## src/rtl/score_disp_pkg.sv

```systemverilog
// Shared types, constants and BCD helper functions for the score display controller.
package score_disp_pkg;

  typedef enum logic [1:0] {
    ST_IDLE    = 2'd0,
    ST_CONVERT = 2'd1,
    ST_COMMIT  = 2'd2
  } state_t;

  localparam logic [3:0] BLANK_NIB = 4'hF;
  localparam int         MAX_SCORE = 9999;
  localparam int         BCD_W     = 16;

  // Double-dabble correction: any nibble >= 5 gets +3 before the shift.
  function automatic logic [BCD_W-1:0] dd_adjust(input logic [BCD_W-1:0] bcd);
    logic [BCD_W-1:0] res;
    logic [3:0]       nib;
    res = bcd;
    for (int i = 0; i < 4; i++) begin
      nib = bcd[4*i +: 4];
      if (nib >= 4'd5) begin
        res[4*i +: 4] = nib + 4'd3;
      end else begin
        res[4*i +: 4] = nib;
      end
    end
    return res;
  endfunction

  function automatic logic [BCD_W-1:0] blank_leading(input logic [BCD_W-1:0] bcd,
                                                     input logic              en);
    logic [BCD_W-1:0] res;
    logic             lead;
    res  = bcd;
    lead = en;
    for (int i = 3; i >= 1; i--) begin
      if (lead && (bcd[4*i +: 4] == 4'd0)) begin
        res[4*i +: 4] = BLANK_NIB;
      end else begin
        lead = 1'b0;
      end
    end
    return res;
  endfunction

endpackage

```

## src/rtl/bin2bcd_seq.sv

```systemverilog
// Sequential double-dabble engine: one add-3/shift iteration per cycle, BIN_W cycles per value.
module bin2bcd_seq
  import score_disp_pkg::*;
#(
  parameter int BIN_W = 14
) (
  input  logic             clk,
  input  logic             rst_n,
  input  logic             i_start,
  input  logic [BIN_W-1:0] i_value,
  output logic             o_done,
  output logic [BCD_W-1:0] o_bcd
);

  localparam int CNT_W = $clog2(BIN_W + 1);
  localparam int SR_W  = BCD_W + BIN_W;

  logic [SR_W-1:0]  r_sr;
  logic [CNT_W-1:0] r_cnt;
  logic             r_run;
  logic [SR_W-1:0]  w_adj;
  logic [SR_W-1:0]  w_shift;
  logic             w_last;

  assign w_adj   = {dd_adjust(r_sr[SR_W-1 -: BCD_W]), r_sr[BIN_W-1:0]};
  assign w_shift = {w_adj[SR_W-2:0], 1'b0};
  // o_done flags the final iteration so the caller can advance on the same edge.
  assign w_last  = r_run && (r_cnt == CNT_W'(BIN_W - 1));
  assign o_done  = w_last;
  assign o_bcd   = r_sr[SR_W-1 -: BCD_W];

  // Shift register, iteration counter and run flag.
  always_ff @(posedge clk or negedge rst_n) begin
    if (!rst_n) begin
      r_sr  <= {SR_W{1'b0}};
      r_cnt <= {CNT_W{1'b0}};
      r_run <= 1'b0;
    end else if (i_start) begin
      r_sr  <= {{BCD_W{1'b0}}, i_value};
      r_cnt <= {CNT_W{1'b0}};
      r_run <= 1'b1;
    end else if (r_run) begin
      r_sr  <= w_shift;
      r_cnt <= r_cnt + CNT_W'(1);
      r_run <= ~w_last;
    end else begin
      r_sr  <= r_sr;
      r_cnt <= r_cnt;
      r_run <= 1'b0;
    end
  end

endmodule

```

## src/rtl/score_display_ctrl.sv

```systemverilog
// Score display controller: scan prescaler, update handshake, BCD conversion and atomic digit commit.
// Optional SCAN_SYNC_COMMIT_EN: hold the commit until a scan_en cycle so digits change on scan boundaries.
module score_display_ctrl
  import score_disp_pkg::*;
#(
  parameter int CLK_HZ        = 100000000,
  parameter int SCAN_HZ       = 4000,
  parameter int BIN_W         = 14,
  parameter int BLANK_LEADING = 1
) (
  input  logic             clk,
  input  logic             rst_n,
  input  logic             upd_valid,
  input  logic [BIN_W-1:0] upd_value,
  output logic             upd_ready,
  output logic             scan_en,
  output logic [3:0]       d3,
  output logic [3:0]       d2,
  output logic [3:0]       d1,
  output logic [3:0]       d0,
  output logic             busy,
  output logic             overflow
);

  localparam int DIV   = CLK_HZ / SCAN_HZ;
  localparam int CNT_W = (DIV > 1) ? $clog2(DIV) : 1;
  localparam logic [BCD_W-1:0] DIG_RST = (BLANK_LEADING != 0) ?
                                         {BLANK_NIB, BLANK_NIB, BLANK_NIB, 4'h0} : 16'h0000;

  logic [CNT_W-1:0] r_scan_cnt;
  logic             r_scan_en;
  state_t           r_state;
  state_t           w_next_state;
  logic             w_start;
  logic             w_commit;
  logic             w_done;
  logic [BCD_W-1:0] w_bcd;
  logic [31:0]      w_val_ext;
  logic             w_over;
  logic [BIN_W-1:0] w_load;
  logic             r_busy;
  logic             r_overflow;
  logic [BCD_W-1:0] r_digits;

  // Free-running prescaler; the pulse is pre-decoded one count early so scan_en is a flop.
  always_ff @(posedge clk or negedge rst_n) begin
    if (!rst_n) begin
      r_scan_cnt <= {CNT_W{1'b0}};
      r_scan_en  <= 1'b0;
    end else begin
      if (r_scan_cnt == CNT_W'(DIV - 1)) begin
        r_scan_cnt <= {CNT_W{1'b0}};
      end else begin
        r_scan_cnt <= r_scan_cnt + CNT_W'(1);
      end
      r_scan_en <= (r_scan_cnt == CNT_W'(DIV - 2));
    end
  end

  assign w_val_ext = 32'(upd_value);
  assign w_over    = (w_val_ext > 32'(MAX_SCORE));
  assign w_load    = w_over ? BIN_W'(MAX_SCORE) : upd_value;

  bin2bcd_seq #(
    .BIN_W (BIN_W)
  ) u_bin2bcd (
    .clk     (clk),
    .rst_n   (rst_n),
    .i_start (w_start),
    .i_value (w_load),
    .o_done  (w_done),
    .o_bcd   (w_bcd)
  );

  // Next-state and strobe decode.
  always_comb begin
    w_next_state = r_state;
    w_start      = 1'b0;
    w_commit     = 1'b0;
    case (r_state)
      ST_IDLE: begin
        if (upd_valid) begin
          w_start      = 1'b1;
          w_next_state = ST_CONVERT;
        end else begin
          w_next_state = ST_IDLE;
        end
      end
      ST_CONVERT: begin
        if (w_done) begin
          w_next_state = ST_COMMIT;
        end else begin
          w_next_state = ST_CONVERT;
        end
      end
      ST_COMMIT: begin
`ifdef SCAN_SYNC_COMMIT_EN
        if (r_scan_en) begin
          w_commit     = 1'b1;
          w_next_state = ST_IDLE;
        end else begin
          w_next_state = ST_COMMIT;
        end
`else
        w_commit     = 1'b1;
        w_next_state = ST_IDLE;
`endif
      end
      default: begin
        w_next_state = ST_IDLE;
      end
    endcase
  end

  // State, status flags and the committed digit bank.
  always_ff @(posedge clk or negedge rst_n) begin
    if (!rst_n) begin
      r_state    <= ST_IDLE;
      r_busy     <= 1'b0;
      r_overflow <= 1'b0;
      r_digits   <= DIG_RST;
    end else begin
      r_state <= w_next_state;
`ifdef SCAN_SYNC_COMMIT_EN
      r_busy  <= (w_next_state != ST_IDLE);
`else
      r_busy  <= (w_next_state == ST_CONVERT);
`endif
      if (w_start) begin
        r_overflow <= w_over;
      end else begin
        r_overflow <= r_overflow;
      end
      if (w_commit) begin
        r_digits <= blank_leading(w_bcd, (BLANK_LEADING != 0));
      end else begin
        r_digits <= r_digits;
      end
    end
  end

  assign upd_ready = (r_state == ST_IDLE);
  assign scan_en   = r_scan_en;
  assign busy      = r_busy;
  assign overflow  = r_overflow;
  assign d3        = r_digits[15:12];
  assign d2        = r_digits[11:8];
  assign d1        = r_digits[7:4];
  assign d0        = r_digits[3:0];

endmodule

```

## config.mk

```make
export PLATFORM = asap7
export DESIGN_NAME = score_display_ctrl
export DESIGN_NICKNAME = d
export VERILOG_FILES = /design/src/rtl/score_disp_pkg.sv /design/src/rtl/bin2bcd_seq.sv /design/src/rtl/score_display_ctrl.sv
export SDC_FILE = /design/constraint.sdc
export NUM_CORES = 1
export LEC_CHECK = 0
export BUFFER_PORTS_ARGS = -buffer_cell BUFx3_ASAP7_75t_R
export CAP_MARGIN = 25
export CORE_MARGIN = 1.2
export CORE_UTILIZATION = 64
export CORNER = TC
export DETAILED_ROUTE_END_ITERATION = 8
export GPL_ROUTABILITY_DRIVEN = 0
export PLACE_DENSITY = 0.86
export SYNTH_ARGS = -nofsm -noshare
export SYNTH_HDL_FRONTEND = slang
export SYNTH_SLANG_ARGS = --single-unit
```

## constraint.sdc

```tcl
# times in ps, capacitances in fF
create_clock -name clk -period 590 [get_ports clk]
set_input_delay 59 -clock clk [delete_from_list [all_inputs] [get_ports clk]]
set_output_delay 59 -clock clk [all_outputs]
set_load 2 [all_outputs]
```

Yosys cells after proc, flatten, opt, wreduce, memory -nomap -nowiden
Cells that the tools add are included.
{"block": "totals", "wordCells": 60, "ff_bits": 71, "out_inout_bits": 20, "in_bits": 17}
{"block": "op_classes", "bitwise": 1, "add_sub_neg": 6, "n_mux": 25, "magnitude_cmp": 5, "n_eq_ne": 6, "n_reduce_logical": 8}
{"operator": "$mux 30", "n": 2}
{"operator": "$mux 4", "n": 8}
{"operator": "$eq 15x15->1 const B", "n": 2}
{"operator": "$ge 4x3->1 const B", "n": 4}
{"operator": "$add 15x1->15 const B", "n": 1}
{"operator": "$mux 15", "n": 1}
{"operator": "$gt 14x14->1 const B", "n": 1}
{"operator": "$mux 14", "n": 1}
{"operator": "$add 4x2->4 const B", "n": 3}
{"operator": "$logic_not 4->1", "n": 3}
{"operator": "$mux 1", "n": 10}
{"operator": "$add 4x1->4 const B", "n": 1}
{"operator": "$eq 2x1->1 const B", "n": 2}
{"operator": "$eq 4x4->1 const B", "n": 1}
{"operator": "$pmux 2 s2", "n": 1}
{"operator": "$add 3x2->3 const B", "n": 1}
{"operator": "$logic_and 1x1->1", "n": 3}
{"operator": "$mux 3", "n": 1}
{"operator": "$eq 2x2->1 const B", "n": 1}
{"operator": "$logic_not 2->1", "n": 1}
{"operator": "$mux 2", "n": 1}
{"operator": "$reduce_bool 2->1", "n": 1}
{"operator": "$not 1->1", "n": 1}

Longest topological paths before layout
Gate-level depths: netlist (run 1).
{"block": "logic_depth", "depth_word": 8, "ltp_mapped": 6, "mapped_depth_nobuf": 4}

By module
Synthesis (run 1) repeated with hierarchy kept, for this count alone.
{"block": "hier_totals", "cells_unflattened": 390, "hier_area_um2": 55.389}
{"module": "bin2bcd_seq", "area_each_um2": 29.495, "cells_each": 214, "n_inst": 1, "seq_area_each_um2": 13.268}
{"module": "score_display_ctrl", "area_each_um2": 25.894, "cells_each": 176, "n_inst": 1, "seq_area_each_um2": 13.268}

Worst setup path after synthesis (run 1)
Ideal clock, no wire load.
{"block": "synth_path", "kind": "reg-to-reg", "startpoint": "register r_scan_cnt[0]", "endpoint": "register r_scan_cnt[9]", "path_slack_ps": 312.5, "arrival_ps": 258.6, "t_required_ps": 571.1, "path_stages_with_launch": 5, "synth_period_minus_slack_ps": 277.5, "cell_sequence": "DFFASRHQNx1 -> OR5x1 -> OR3x1 -> OR3x1 -> XOR2x2"}
{"block": "synth_between", "elab_chain_len": 2}
{"element": "from (decl)", "line_no": "score_display_ctrl.sv:30", "rtl": "logic [CNT_W-1:0] r_scan_cnt;"}
{"element": "from (signal assigned)", "line_no": "score_display_ctrl.sv:48", "rtl": "r_scan_cnt <= {CNT_W{1'b0}};"}
{"element": "from (signal assigned)", "line_no": "score_display_ctrl.sv:52", "rtl": "r_scan_cnt <= {CNT_W{1'b0}};"}
{"element": "from (signal assigned)", "line_no": "score_display_ctrl.sv:54", "rtl": "r_scan_cnt <= r_scan_cnt + CNT_W'(1);"}
{"element": "$add 15x1->15 or $eq 15x15->1 (tied branches)", "line_no": "score_display_ctrl.sv:54, score_display_ctrl.sv:51"}
{"element": "$mux 15 *", "line_no": "score_display_ctrl.sv:51", "rtl": "if (r_scan_cnt == CNT_W'(DIV - 1)) begin"}
Every way passes the cells marked *; elsewhere a longest branch is shown, timed or not.
A chain may end at the register's enable or synchronous reset.

Worst setup path in the final report (run 1)
{"block": "layout_path", "startpoint": "register u_bin2bcd.r_run", "endpoint": "register u_bin2bcd.r_sr[20]"}
{"block": "layout_between", "elab_chain_len": 1}
{"element": "from (decl)", "line_no": "bin2bcd_seq.sv:20", "rtl": "logic r_run;"}
{"element": "from (signal assigned)", "line_no": "bin2bcd_seq.sv:45", "rtl": "r_run <= ~w_last;"}
{"element": "$reduce_bool 2->1 (no line)"}
{"element": "to (signal assigned)", "line_no": "bin2bcd_seq.sv:35", "rtl": "r_sr <= {SR_W{1'b0}};"}
{"element": "to (signal assigned)", "line_no": "bin2bcd_seq.sv:39", "rtl": "r_sr <= {{BCD_W{1'b0}}, i_value};"}
{"element": "to (signal assigned)", "line_no": "bin2bcd_seq.sv:43", "rtl": "r_sr <= w_shift;"}
{"element": "to (decl)", "line_no": "bin2bcd_seq.sv:18", "rtl": "logic [SR_W-1:0] r_sr;"}
No other way between the ends.

==> out/results.ini, run 1 <==
[worst_setup_path]
timing.critical_path.buf_inv = 1
crit_chain = INVx1 -> OA211x2 -> AOI211x1
critical_path.top_delay_family = buffers and inverters
cp_slowest_cell = INVx1
rr_startpoint = u_bin2bcd.r_run$_DFF_PN0_
slowest_delay_ps = 123
worstPathRequired_ps = 635
critPathCaptureType = flip-flop
path_class = flip-flop to flip-flop
start_kind = flip-flop
worst-path-max-fanout = 27
arrival_ps = 422
timing.critical_path.from = u_bin2bcd.r_run$_DFF_PN0_

[yosys]
synth_top_area_frac = 0.496
yosysTopAreaCell = DFFASRHQNx1
avgSynthCellArea_um2 = 0.147
syn-cell-area_um2 = 53.5
synth_common_cells = DFFASRHQNx1 (70), INVx1 (42), NAND2x1 (27)
synthArstFlopShare = 1.00
seq_area_frac_synth = 0.496
ys_ff_latch = 70
ys.flop_type = DFFASRHQNx1
synth_cells = 363
synth_cell_types = 29
synthTopCellsByArea = DFFASRHQNx1 (50%), NAND2x1 (4.4%), AND2x2 (4.2%), OR3x1 (3.9%), OA21x2 (3.8%)
yosys_warnings = 1
synthMostInstantiatedCell = DFFASRHQNx1

[power_and_ir_drop]
switching_share = 0.380
cellPowerDensity_nw_per_um2 = 10200
vdd_drop_max_v = 0.00333
p_int_uw = 393
power.switching_uw = 241
combPwrFrac = 0.466
leakage_nw = 42.5
clockPowerShare = 0.135
seq_power_share = 0.399
total_power_uw = 635

[clock_network]
post_cts_resized = 0
cts_tree = done
ctsHoldBuffers = 0
cts_max_path_buffers = 2
insertion_delay_ps = 65
clk_pin_slew_ps = 35
root_buffer = BUFx2
h-tree-depth = 3
cts_sinks = 70
cts_buffers = 9
cts_setup_buffers = 0

[place]
dp.cells = 514
numPortBuffers = 36
place_hpwl_um = 613
dp_worst_setup_slack_ps = 225

[flow_run]
maxCapViolations = 0

[finish]
final_util = 0.769
fin_nets = 478
drive_above_1_share = 0.292
syn2layout_area_growth_pct = 16.1
n_antenna_cell = 0
fill_cells = 393
layout.cells.non_filler = 532

[drt]
ant_nets = 0
route.m3.wl_um = 457
routed_wl_um = 883
viasPerCell = 6.79
via_count = 3614
wl_per_cell_um = 1.66
drt_iter0_drc = 110
drc = 0
route.layer.m2.wl_um = 314
drtPass1Iterations = 4
dr_wl_m4_um = 94

[grt]
grt_max_degree = 71
use_m4 = 0.0246
grt_pass1_vias = 3451
grt-ovfl-total = 0
grtUsageTotal = 0.0824
m3_usage = 0.173
grt_pass1_wl_um = 1500
grt-busiest-layer = M2
m2_usage = 0.185

[floorplanning]
die_w_um = 11.5
die_h_um = 11.5
core_um2 = 80.8
io_pins = 37
initial_core_util = 0.662
die-area_um2 = 133
rows = 33

[sta]
hold_viol = 0
finalCriticalPeriod_ps = 377
slew_violations = 0
skew_ps = 7.05
setup_viol = 0
finalSetupTns_ps = 0
fin_ws_ps = 213
fin_crit_sh = 0.638
rsz0062_at_grt = false
relSlewSlack = 0.310
fmax_ghz = 2.66
worst_pin_slew_ps = 221

[hold_path]
holdCritStartpoint = upd_value[13]
min_path_type = input pin to flip-flop

[status]
outcome = finished, final reports clean

## cell usage in the layout, fill, tap and decap left out, types with 3 or more instances in the layout
cell type | Yosys | layout
AND2x2 | 26 | 26
AND3x1 | 9 | 9
AND4x1 | 6 | 6
AO21x1 | 23 | 23
AOI211x1 | 4 | 4
AOI21x1 | 3 | 3
AOI22x1 | 8 | 8
BUFx2 | 22 | 11
BUFx3 | 0 | 38
DFFASRHQNx1 | 70 | 70
INVx1 | 42 | 42
NAND2x1 | 27 | 27
NOR2x1 | 16 | 16
OA211x2 | 14 | 14
OA21x2 | 20 | 20
OAI21x1 | 6 | 6
OAI22x1 | 5 | 5
OR2x2 | 9 | 9
OR3x1 | 24 | 24
OR4x1 | 7 | 7
TIEHIx1 | 1 | 70
XNOR2x2 | 5 | 5
XOR2x2 | 6 | 6
## final timing paths
kind | endpoint | cells past startpoint | slack, ps
worst max register to register | u_bin2bcd.r_sr[20]$_DFFE_PN0P_ | 3 | 213
worst max-delay path | u_bin2bcd.r_sr[20]$_DFFE_PN0P_ | 3 | 213
worst min-delay path | u_bin2bcd.r_sr[13]$_DFFE_PN0P_ | 2 | 13
worst min register to register | r_digits[6]$_DFFE_PN1P_ | 1 | 55
min in group asynchronous | r_digits[2]$_DFFE_PN0P_ | 2 | 13
max in group asynchronous | u_bin2bcd.r_cnt[2]$_DFFE_PN0P_ | 3 | 470
## power by group through the flow
stage	Sequential, mW	Combinational (mW)	Clock [mW]
4_1_cts	0.253	0.295	0.0857
3_3_place_gp	0.256	0.289	0
6_report	0.253	0.296	0.0856
2_1_floorplan	0.231	0.273	0
3_5_place_dp	0.258	0.294	0
5_1_grt	0.258	0.312	0.0891
## state kept, by name (all words and copies together), names as in the netlist
| register | cells |
|---|---|
| busy | 1 |
| r_state | 1 |
| r_digits | 16 |
| u_bin2bcd.r_cnt | 4 |
| overflow | 1 |
| u_bin2bcd.r_run | 1 |
| scan_en | 1 |
| r_scan_cnt | 15 |
| u_bin2bcd.r_sr | 30 |
## per-layer routing
layer / vias to the layer above / share of wire
M4: 18 / 0.11
M7: - / 0
M5: 0 / 0.018
M1: 1347 / -
M3: 228 / 0.52
M2: 2021 / 0.36
M6: 0 / 0
## stage by stage
step,cell area (um2),hold slack [ps]
final,62.2,12.9
after global routing,62.2,10.2
after CTS,61.7,11.9
after detailed placement,60.2,57.4
after global placement,60.2,57.0
after floorplan,56.6,32.3
## worst reg2reg max path: cells and delay by family (launching register included)
kind | cells | stage delay (ps)
buf+inv | 1 | 126
flops | 1 | 122
compound gates | 2 | 111
## logic make-up (layout without fill, tap and decap cells)
family | after synthesis | after routing | synth area share
compound gates | 87 | 87 | 0.184
buf+inv | 64 | 98 | 0.0643
xor+xnor | 12 | 12 | 0.0362
simple gates | 129 | 129 | 0.219
other cells | 1 | 70 | 0.000817
flops | 70 | 70 | 0.496
## area by class of cell
cell class                 count  area (um2)  share of cell area
timing repair buffer          40        3.83              0.0617
sequential                    70        26.5               0.427
tap                           66        1.92              0.0309
clock inverter                 4       0.335             0.00539
inverter                      42        1.84              0.0295
clock buffer                  12        1.14              0.0183
multi-input combinational    228        23.5               0.378
tie                           70        3.06              0.0492
Power figures use the tool's default switching activity.
==> run 2, diff against run 1 <==
--- a/config.mk
+++ b/config.mk
@@ -8,11 +8,11 @@
 export BUFFER_PORTS_ARGS = -buffer_cell BUFx3_ASAP7_75t_R
 export CAP_MARGIN = 25
 export CORE_MARGIN = 1.2
-export CORE_UTILIZATION = 64
+export CORE_UTILIZATION = 60
 export CORNER = TC
 export DETAILED_ROUTE_END_ITERATION = 8
 export GPL_ROUTABILITY_DRIVEN = 0
-export PLACE_DENSITY = 0.86
+export PLACE_DENSITY = 0.81
 export SYNTH_ARGS = -nofsm -noshare
 export SYNTH_HDL_FRONTEND = slang
 export SYNTH_SLANG_ARGS = --single-unit
==> constraint.sdc (replaced) <==
# times in ps, capacitances in fF
create_clock -name clk -period 370 [get_ports clk]
set_input_delay 37 -clock clk [delete_from_list [all_inputs] [get_ports clk]]
set_output_delay 37 -clock clk [all_outputs]
set_load 2 [all_outputs]
==> run 2 against run 1 <==
Compared with the run above: critical path depth grew 1; count of clock-buffer cells in the layout grew 2; non-clock buffer count grew 7; utilization shrank 3.9 points; cell area grew 1.3%; first-iteration DRC count shrank 34%; critical path type unchanged; critical endpoint is now r_scan_cnt[9]$_DFF_PN0_; largest power group unchanged.
==> out/results.ini, run 2 (synthesis results as in run 1) <==
[power_and_ir_drop]
vdd_drop_max_v = 0.00474  ; +42%
power.switching_uw = 376  ; +56%
cellPowerDensity_nw_per_um2 = 16300  ; +59%
switching_share = 0.368  ; -0.0127
leakage_nw = 43.7  ; +2.8%
p_int_uw = 648  ; +65%
total_power_mw = 1.02  ; +61%
seq_power_share = 0.387  ; -0.012
clockPowerShare = 0.145  ; +0.010
combPwrFrac = 0.468  ; +0.002

[drt]
route.m3.wl_um = 438  ; -4.2%
topRoutingLayerUsed = M5
dr_wl_m4_um = 79  ; -16%
wl_per_cell_um = 1.58  ; -4.8%
drc = 0  ; unchanged
viasPerCell = 6.48  ; -4.6%
via_count = 3498  ; -3.2%
ant_nets = 0  ; unchanged
drtPass1Iterations = 4  ; unchanged
route.layer.m2.wl_um = 316  ; +0.64%
drt_iter0_drc = 73  ; -34%
routed_wl_um = 853  ; -3.4%

[floorplanning]
io_pins = 37  ; unchanged
die_w_um = 11.8  ; +2.6%
rows = 34  ; +3.0%
core_um2 = 86.3  ; +6.7%
die-area_um2 = 140  ; +5.3%
initial_core_util = 0.621  ; -0.0416
die_h_um = 11.8  ; +2.6%

[worst_setup_path]
arrival_ps = 345  ; -77 ps
cp_slowest_cell = DFFASRHQNx1
path_class = flip-flop to flip-flop
start_kind = flip-flop
worstPathRequired_ps = 422  ; -214 ps
r2r-end = r_scan_cnt[9]$_DFF_PN0_
r2r_cells = 4  ; +1
worst-path-max-fanout = 6  ; -78%
rrSetupSlack_ps = 77  ; -136 ps
crit_chain = OR5x1 -> OR3x1 -> OR3x1 -> XOR2x2
slowest_delay_ps = 86  ; -37 ps
rr_startpoint = r_scan_cnt[0]$_DFF_PN0_
cpMostUsedCell = OR3x1
critPathCaptureType = flip-flop

[finish]
layout_common_cells = DFFASRHQNx1 (70), TIEHIx1 (70), INVx1 (42), BUFx3 (39), NAND2x1 (27)
drive_above_1_share = 0.301  ; +0.00900
fin_nets = 485  ; +1.5%
n_antenna_cell = 0  ; unchanged
largest_reg_flops = 30  ; unchanged
top_regs = u_bin2bcd.r_sr (30), r_digits (16), r_scan_cnt (15)
largest-register = u_bin2bcd.r_sr
syn2layout_area_growth_pct = 17.7

[sta]
finalSetupTns_ps = 0  ; unchanged
finalCriticalPeriod_ps = 293  ; -83.9 ps
fin_crit_sh = 0.791  ; +0.153
hold_viol = 0  ; unchanged
skew_ps = 6.29  ; -0.767 ps
slew_violations = 0  ; unchanged
setup_viol = 0  ; unchanged
worst_pin_slew_ps = 139  ; -81.9 ps
relSlewSlack = 0.566  ; +0.256
fmax_ghz = 3.42  ; +29%
rsz0062_at_grt = false

[clock_network]
post_cts_resized = 0  ; unchanged
cts_max_path_buffers = 2  ; unchanged
h-tree-depth = 3  ; unchanged
cts_sinks = 70  ; unchanged
cts_tree = done
cts_buffers = 9  ; unchanged
clk_pin_slew_ps = 34  ; about the same
insertion_delay_ps = 64  ; about the same
root_buffer = BUFx2

[status]
outcome = finished, final reports clean

[grt]
grt_max_degree = 71  ; unchanged
grt_pass1_wl_um = 1450  ; -3.2%
grt-ovfl-total = 0  ; unchanged
grtUsageTotal = 0.0781  ; -0.00435
grt_pass1_vias = 3313  ; -4.0%

[flow_run]
maxCapViolations = 0  ; unchanged

[place]
numPortBuffers = 36  ; unchanged
place_hpwl_um = 589  ; -3.9%

[hold_path]
min_path_type = input pin to async pin

-- run 2: changes by cell type in the layout (fill, tap and decap cells not counted) --
cell    change
BUFx2       +5
BUFx6f      +1
INVx3       -2
INVx5       -1
BUFx3       +1
BUFx10      +2
-- run 2: per-stage QoR --
stage | utilization | setup slack (ps) | std cells | hold WS, ps | cell area (um2)
after global routing | 0.730 | 73.0 | 540 | 1.02 | 63.0
after floorplan | - | 92.5 | 432 | 10.3 | 56.6
after detailed placement | 0.701 | 81.9 | 518 | 57.3 | 60.5
final | 0.730 | 77.3 | 540 | 4.18 | 63.0
after global placement | 0.701 | 86.5 | 518 | 57.0 | 60.5
after CTS | 0.722 | 78.2 | 535 | 0.417 | 62.3
-- run 2: final cells by class --
| cell class | instances | area, um2 |
|---|---|---|
| clock buffers | 14 | 1.55 |
| clock inverters | 1 | 0.0875 |
| fillers | 438 | 23.3 |
| inverters | 42 | 1.84 |
| multi-input cells | 228 | 23.5 |
| flip-flops and latches | 70 | 26.5 |
| well taps | 68 | 1.98 |
| tie cells | 70 | 3.06 |
| repair buffers | 47 | 4.43 |
-- run 2: worst max path at each step --
stage / start / to / slack (ps) / depth (start not counted)
floorplan: r_scan_cnt[0]$_DFF_PN0_ / r_scan_cnt[9]$_DFF_PN0_ / 93 / 4
global placement: r_scan_cnt[0]$_DFF_PN0_ / r_scan_cnt[9]$_DFF_PN0_ / 86 / 4
detailed placement: r_scan_cnt[0]$_DFF_PN0_ / r_scan_cnt[9]$_DFF_PN0_ / 82 / 4
CTS: r_scan_cnt[0]$_DFF_PN0_ / r_scan_cnt[9]$_DFF_PN0_ / 78 / 4
global route: r_scan_cnt[0]$_DFF_PN0_ / r_scan_cnt[9]$_DFF_PN0_ / 73 / 4
finish: r_scan_cnt[0]$_DFF_PN0_ / r_scan_cnt[9]$_DFF_PN0_ / 77 / 4
-- run 2: worst max-delay path, delay by kind of cell (launching register included) --
family | cells | cell delay (ps)
xor gates and xnor gates | 1 | 36
DFF | 1 | 86
and+or+nand+nor | 3 | 158
-- run 2: metal layers --
metal | vias to the layer above | global-route usage
M1 | 1360 | -
M2 | 1932 | 0.169
M3 | 184 | 0.164
M4 | 22 | 0.0249
M5 | 0 | 0.0245
M6 | 0 | 0
M7 | - | 0
-- run 2: power by group through the flow --
stage               combinational (mW)  clock [mW]  sequential, mW
global route                     0.506       0.157           0.402
finish                           0.479       0.149           0.396
detailed placement               0.476           0           0.403
CTS                              0.478       0.150           0.396
global placement                 0.470           0           0.401
floorplan                        0.436           0           0.369
-- run 2: repair_timing --
item | CTS | global route
setup endpoints to repair | 0 | 0
setup buffers | 0 | 0
hold buffers | 2 | 4
endpoints found under the hold margin | 2 | 31
==> run 3, diff against run 2 <==
--- a/config.mk
+++ b/config.mk
@@ -5,6 +5,7 @@
 export SDC_FILE = /design/constraint.sdc
 export NUM_CORES = 1
 export LEC_CHECK = 0
+export ABC_AREA = 1
 export BUFFER_PORTS_ARGS = -buffer_cell BUFx3_ASAP7_75t_R
 export CAP_MARGIN = 25
 export CORE_MARGIN = 1.2
==> constraint.sdc (replaced) <==
# times in ps, capacitances in fF
create_clock -name clk -period 300 [get_ports clk]
set_input_delay 30 -clock clk [delete_from_list [all_inputs] [get_ports clk]]
set_output_delay 30 -clock clk [all_outputs]
set_load 2 [all_outputs]
==> run 3 against run 2 <==
Compared with the run above: count of clock-buffer cells in the layout is 2 lower; worst setup slack worse by 38 ps; fmax grew 12%; die area grew 6.6%; flip-flop and latch count is the same; cell area rose by 9.8%; final cell count up 15%; critical path type unchanged; largest cell class is now multi-input combinational cells.
==> out/results.ini, run 3 <==
[sta]
slew_violations = 0  ; unchanged
finalCriticalPeriod_ps = 261  ; -31.7 ps
finalSetupTns_ps = 0  ; unchanged
skew_ps = 6.73  ; +0.440 ps
relSlewSlack = 0.511  ; -0.0554
fin_crit_sh = 0.870  ; +0.0789
fmax_ghz = 3.83  ; +12%
worst_pin_slew_ps = 157  ; +17.7 ps
hold_viol = 0  ; unchanged
setup_viol = 0  ; unchanged
hold_ws_ps = 13.2  ; +9.07 ps
rsz0062_at_grt = false

[finish]
layout_common_cells = DFFASRHQNx1 (70), TIEHIx1 (70), INVx1 (61), NOR2x1 (57), BUFx3 (44)
top_regs = u_bin2bcd.r_sr (30), r_digits (16), r_scan_cnt (15)
fin_nets = 561  ; +16%
multiInputGateArea_um2 = 27.3  ; +16%
largest_reg_flops = 30  ; unchanged
largest-register = u_bin2bcd.r_sr
syn2layout_area_growth_pct = 19.3
drive_above_1_share = 0.224  ; -0.0768
regArea_um2 = 26.5  ; unchanged
layout.cells.non_filler = 619  ; +15%
n_antenna_cell = 0  ; unchanged
fill_cells = 501  ; +14%

[yosys]
ys_ff_latch = 70  ; unchanged
synth_cell_types = 28  ; -3.4%
syn-cell-area_um2 = 58.0  ; +8.4%
yosysTopAreaCell = DFFASRHQNx1
synth_top_area_frac = 0.457  ; -0.0382
synth_cells = 411  ; +13%
yosys_warnings = 1  ; unchanged
seq_area_frac_synth = 0.457  ; -0.0382
synth_common_cells = DFFASRHQNx1 (70), INVx1 (61), NOR2x1 (57)
avgSynthCellArea_um2 = 0.141  ; -4.3%
synthArstFlopShare = 1.00  ; unchanged
synthMostInstantiatedCell = DFFASRHQNx1
synthTopCellsByArea = DFFASRHQNx1 (46%), NOR2x1 (8.6%), NAND2x1 (5.4%), OAI21x1 (4.8%), INVx1 (4.6%)
ys.flop_type = DFFASRHQNx1

[grt]
grt_pass1_wl_um = 1640  ; +13%
grtUsageTotal = 0.0833  ; +0.00521
grt_pass1_vias = 3530  ; +6.5%
grt_max_degree = 47  ; -34%
grt-ovfl-total = 0  ; unchanged

[drt]
wl_per_cell_um = 1.59  ; +0.43%
ant_nets = 0  ; unchanged
viasPerCell = 6.21  ; -4.2%
drt_iter0_drc = 76  ; +4.1%
drc = 0  ; unchanged
routed_wl_um = 982  ; +15%
via_count = 3841  ; +9.8%
drtPass1Iterations = 3  ; -1

[place]
place_hpwl_um = 717  ; +22%
dp.cells = 583  ; +13%
numPortBuffers = 36  ; unchanged

[power_and_ir_drop]
leakage_nw = 46.8  ; +7.1%
seq_power_share = 0.377  ; -0.010
p_int_uw = 706  ; +9.0%
total_power_mw = 1.21  ; +18%
cellPowerDensity_nw_per_um2 = 17400  ; +7.3%
switching_share = 0.415  ; +0.0472
clockPowerShare = 0.145  ; about the same
power.switching_uw = 500  ; +33%
combPwrFrac = 0.478  ; +0.010
vdd_drop_max_v = 0.00596  ; +26%

[clock_network]
clk_pin_slew_ps = 37  ; +3 ps
cts_sinks = 70  ; unchanged
insertion_delay_ps = 65  ; about the same
cts_buffers = 9  ; unchanged
cts_setup_buffers = 0  ; unchanged
cts_max_path_buffers = 2  ; unchanged
cts_tree = done
h-tree-depth = 3  ; unchanged
root_buffer = BUFx2

[floorplanning]
initial_core_util = 0.628  ; +0.00741
die_h_um = 12.2  ; +3.3%
die_w_um = 12.2  ; +3.3%
rows = 35  ; +2.9%
die-area_um2 = 150  ; +6.6%
io_pins = 37  ; unchanged
core_um2 = 92.4  ; +7.1%

[status]
outcome = finished, final reports clean

[worst_setup_path]
rr_startpoint = busy$_DFF_PN0_
rrSetupSlack_ps = 39  ; -38 ps
critPathCapture = u_bin2bcd.r_sr[4]$_DFFE_PN0P_
start_kind = flip-flop
r2r-end = u_bin2bcd.r_sr[4]$_DFFE_PN0P_
timing.critical_path.from = busy$_DFF_PN0_
critPathCaptureType = flip-flop
worstPathRequired_ps = 348  ; -74 ps
r2r_cells = 8  ; +4
path_class = flip-flop to flip-flop
arrival_ps = 309  ; -36 ps
worst-path-max-fanout = 14  ; +8

[hold_path]
min_path_type = input pin to flip-flop

[flow_run]
maxCapViolations = 0  ; unchanged

[run 3: cell count changes after synthesis, moves of 13 or more]
| cell | before | now |
|---|---|---|
| OA21x2 | 20 | 3 |
| OAI21x1 | 6 | 24 |
| AND3x1 | 9 | 27 |
| NOR2x1 | 16 | 57 |
| INVx1 | 42 | 61 |
| OA211x2 | 14 | 0 |
| OR3x1 | 24 | 7 |
| BUFx2 | 22 | 9 |
| AOI21x1 | 3 | 22 |
[run 3: cell type report]
type                            count  share of cell area
Multi-Input combinational cell    261               0.395
Sequential cell                    70               0.384
Timing Repair Buffer               67              0.0830
Tie cell                           70              0.0443
Inverter                           65              0.0424
Tap cell                           70              0.0295
Clock buffer                       12              0.0175
Clock inverter                      4             0.00485
[run 3: kinds of logic (layout without fill, tap and decap cells)]
| family | after synthesis | count (layout) | synth area share |
|---|---|---|---|
| flip-flops | 70 | 70 | 0.457 |
| other | 1 | 70 | 0.000754 |
| AND/OR/NAND/NOR | 168 | 168 | 0.280 |
| buffers and inverters | 79 | 148 | 0.0709 |
| AO/OA/AOI/OAI | 83 | 83 | 0.163 |
| XOR/XNOR | 10 | 10 | 0.0276 |
[run 3: what timing repair did]
item | 4_1_cts | 5_1_grt
endpoints found under the hold margin | 42 | 7
gates resized for setup | 0 | 0
endpoints found under the setup margin | 0 | 0
hold buffers | 13 | 7
[run 3: worst min-delay path by stage]
stage | from | to | slack, ps | cells after the start
finish | upd_value[1] | u_bin2bcd.r_sr[1]$_DFFE_PN0P_ | 13 | 6
global route | upd_valid | u_bin2bcd.r_sr[21]$_DFFE_PN0P_ | 8 | 4
CTS | rst_n | u_bin2bcd.r_sr[29]$_DFFE_PN0P_ | 0.3 | 2
detailed placement | upd_value[0] | u_bin2bcd.r_sr[0]$_DFFE_PN0P_ | 54 | 3
global placement | upd_value[0] | u_bin2bcd.r_sr[0]$_DFFE_PN0P_ | 54 | 3
floorplan | rst_n | r_digits[10]$_DFFE_PN1P_ | 3 | 0
[run 3: worst max-delay path, stage by stage (launching register included)]
cell	delay, ps
DFFASRHQNx1	67
BUFx3	34
AND2x4	28
NAND2x2	14
BUFx3	34
NAND2x1	13
OA21x2	20
OAI21x1	13
BUFx2	20
[run 3: layer usage]
| metal | GRT usage | wire (um) |
|---|---|---|
| M2 | 0.203 | 386 |
| M3 | 0.162 | 490 |
| M4 | 0.0237 | 88 |
| M5 | 0.0197 | 16 |
| M6 | 0 | 0 |
| M7 | 0 | 0 |
[run 3: power by group through the flow]
| stage | sequential [mW] | clock, mW | combinational (mW) |
|---|---|---|---|
| 2_1_floorplan | 0.444 | 0 | 0.475 |
| 4_1_cts | 0.454 | 0.176 | 0.575 |
| 6_report | 0.455 | 0.175 | 0.577 |
| 5_1_grt | 0.461 | 0.185 | 0.609 |
| 3_5_place_dp | 0.462 | 0 | 0.570 |
| 3_3_place_gp | 0.461 | 0 | 0.563 |
[run 3: through the flow]
| stage | worst slack, ps | area, um2 | utilization |
|---|---|---|---|
| finish | 39.0 | 69.2 | 0.749 |
| global route | 31.9 | 69.2 | 0.749 |
| CTS | 42.6 | 68.7 | 0.743 |
| detailed placement | 44.9 | 66.2 | 0.716 |
| global placement | 49.3 | 66.2 | 0.716 |
| floorplan | 67.5 | 61.0 | - |
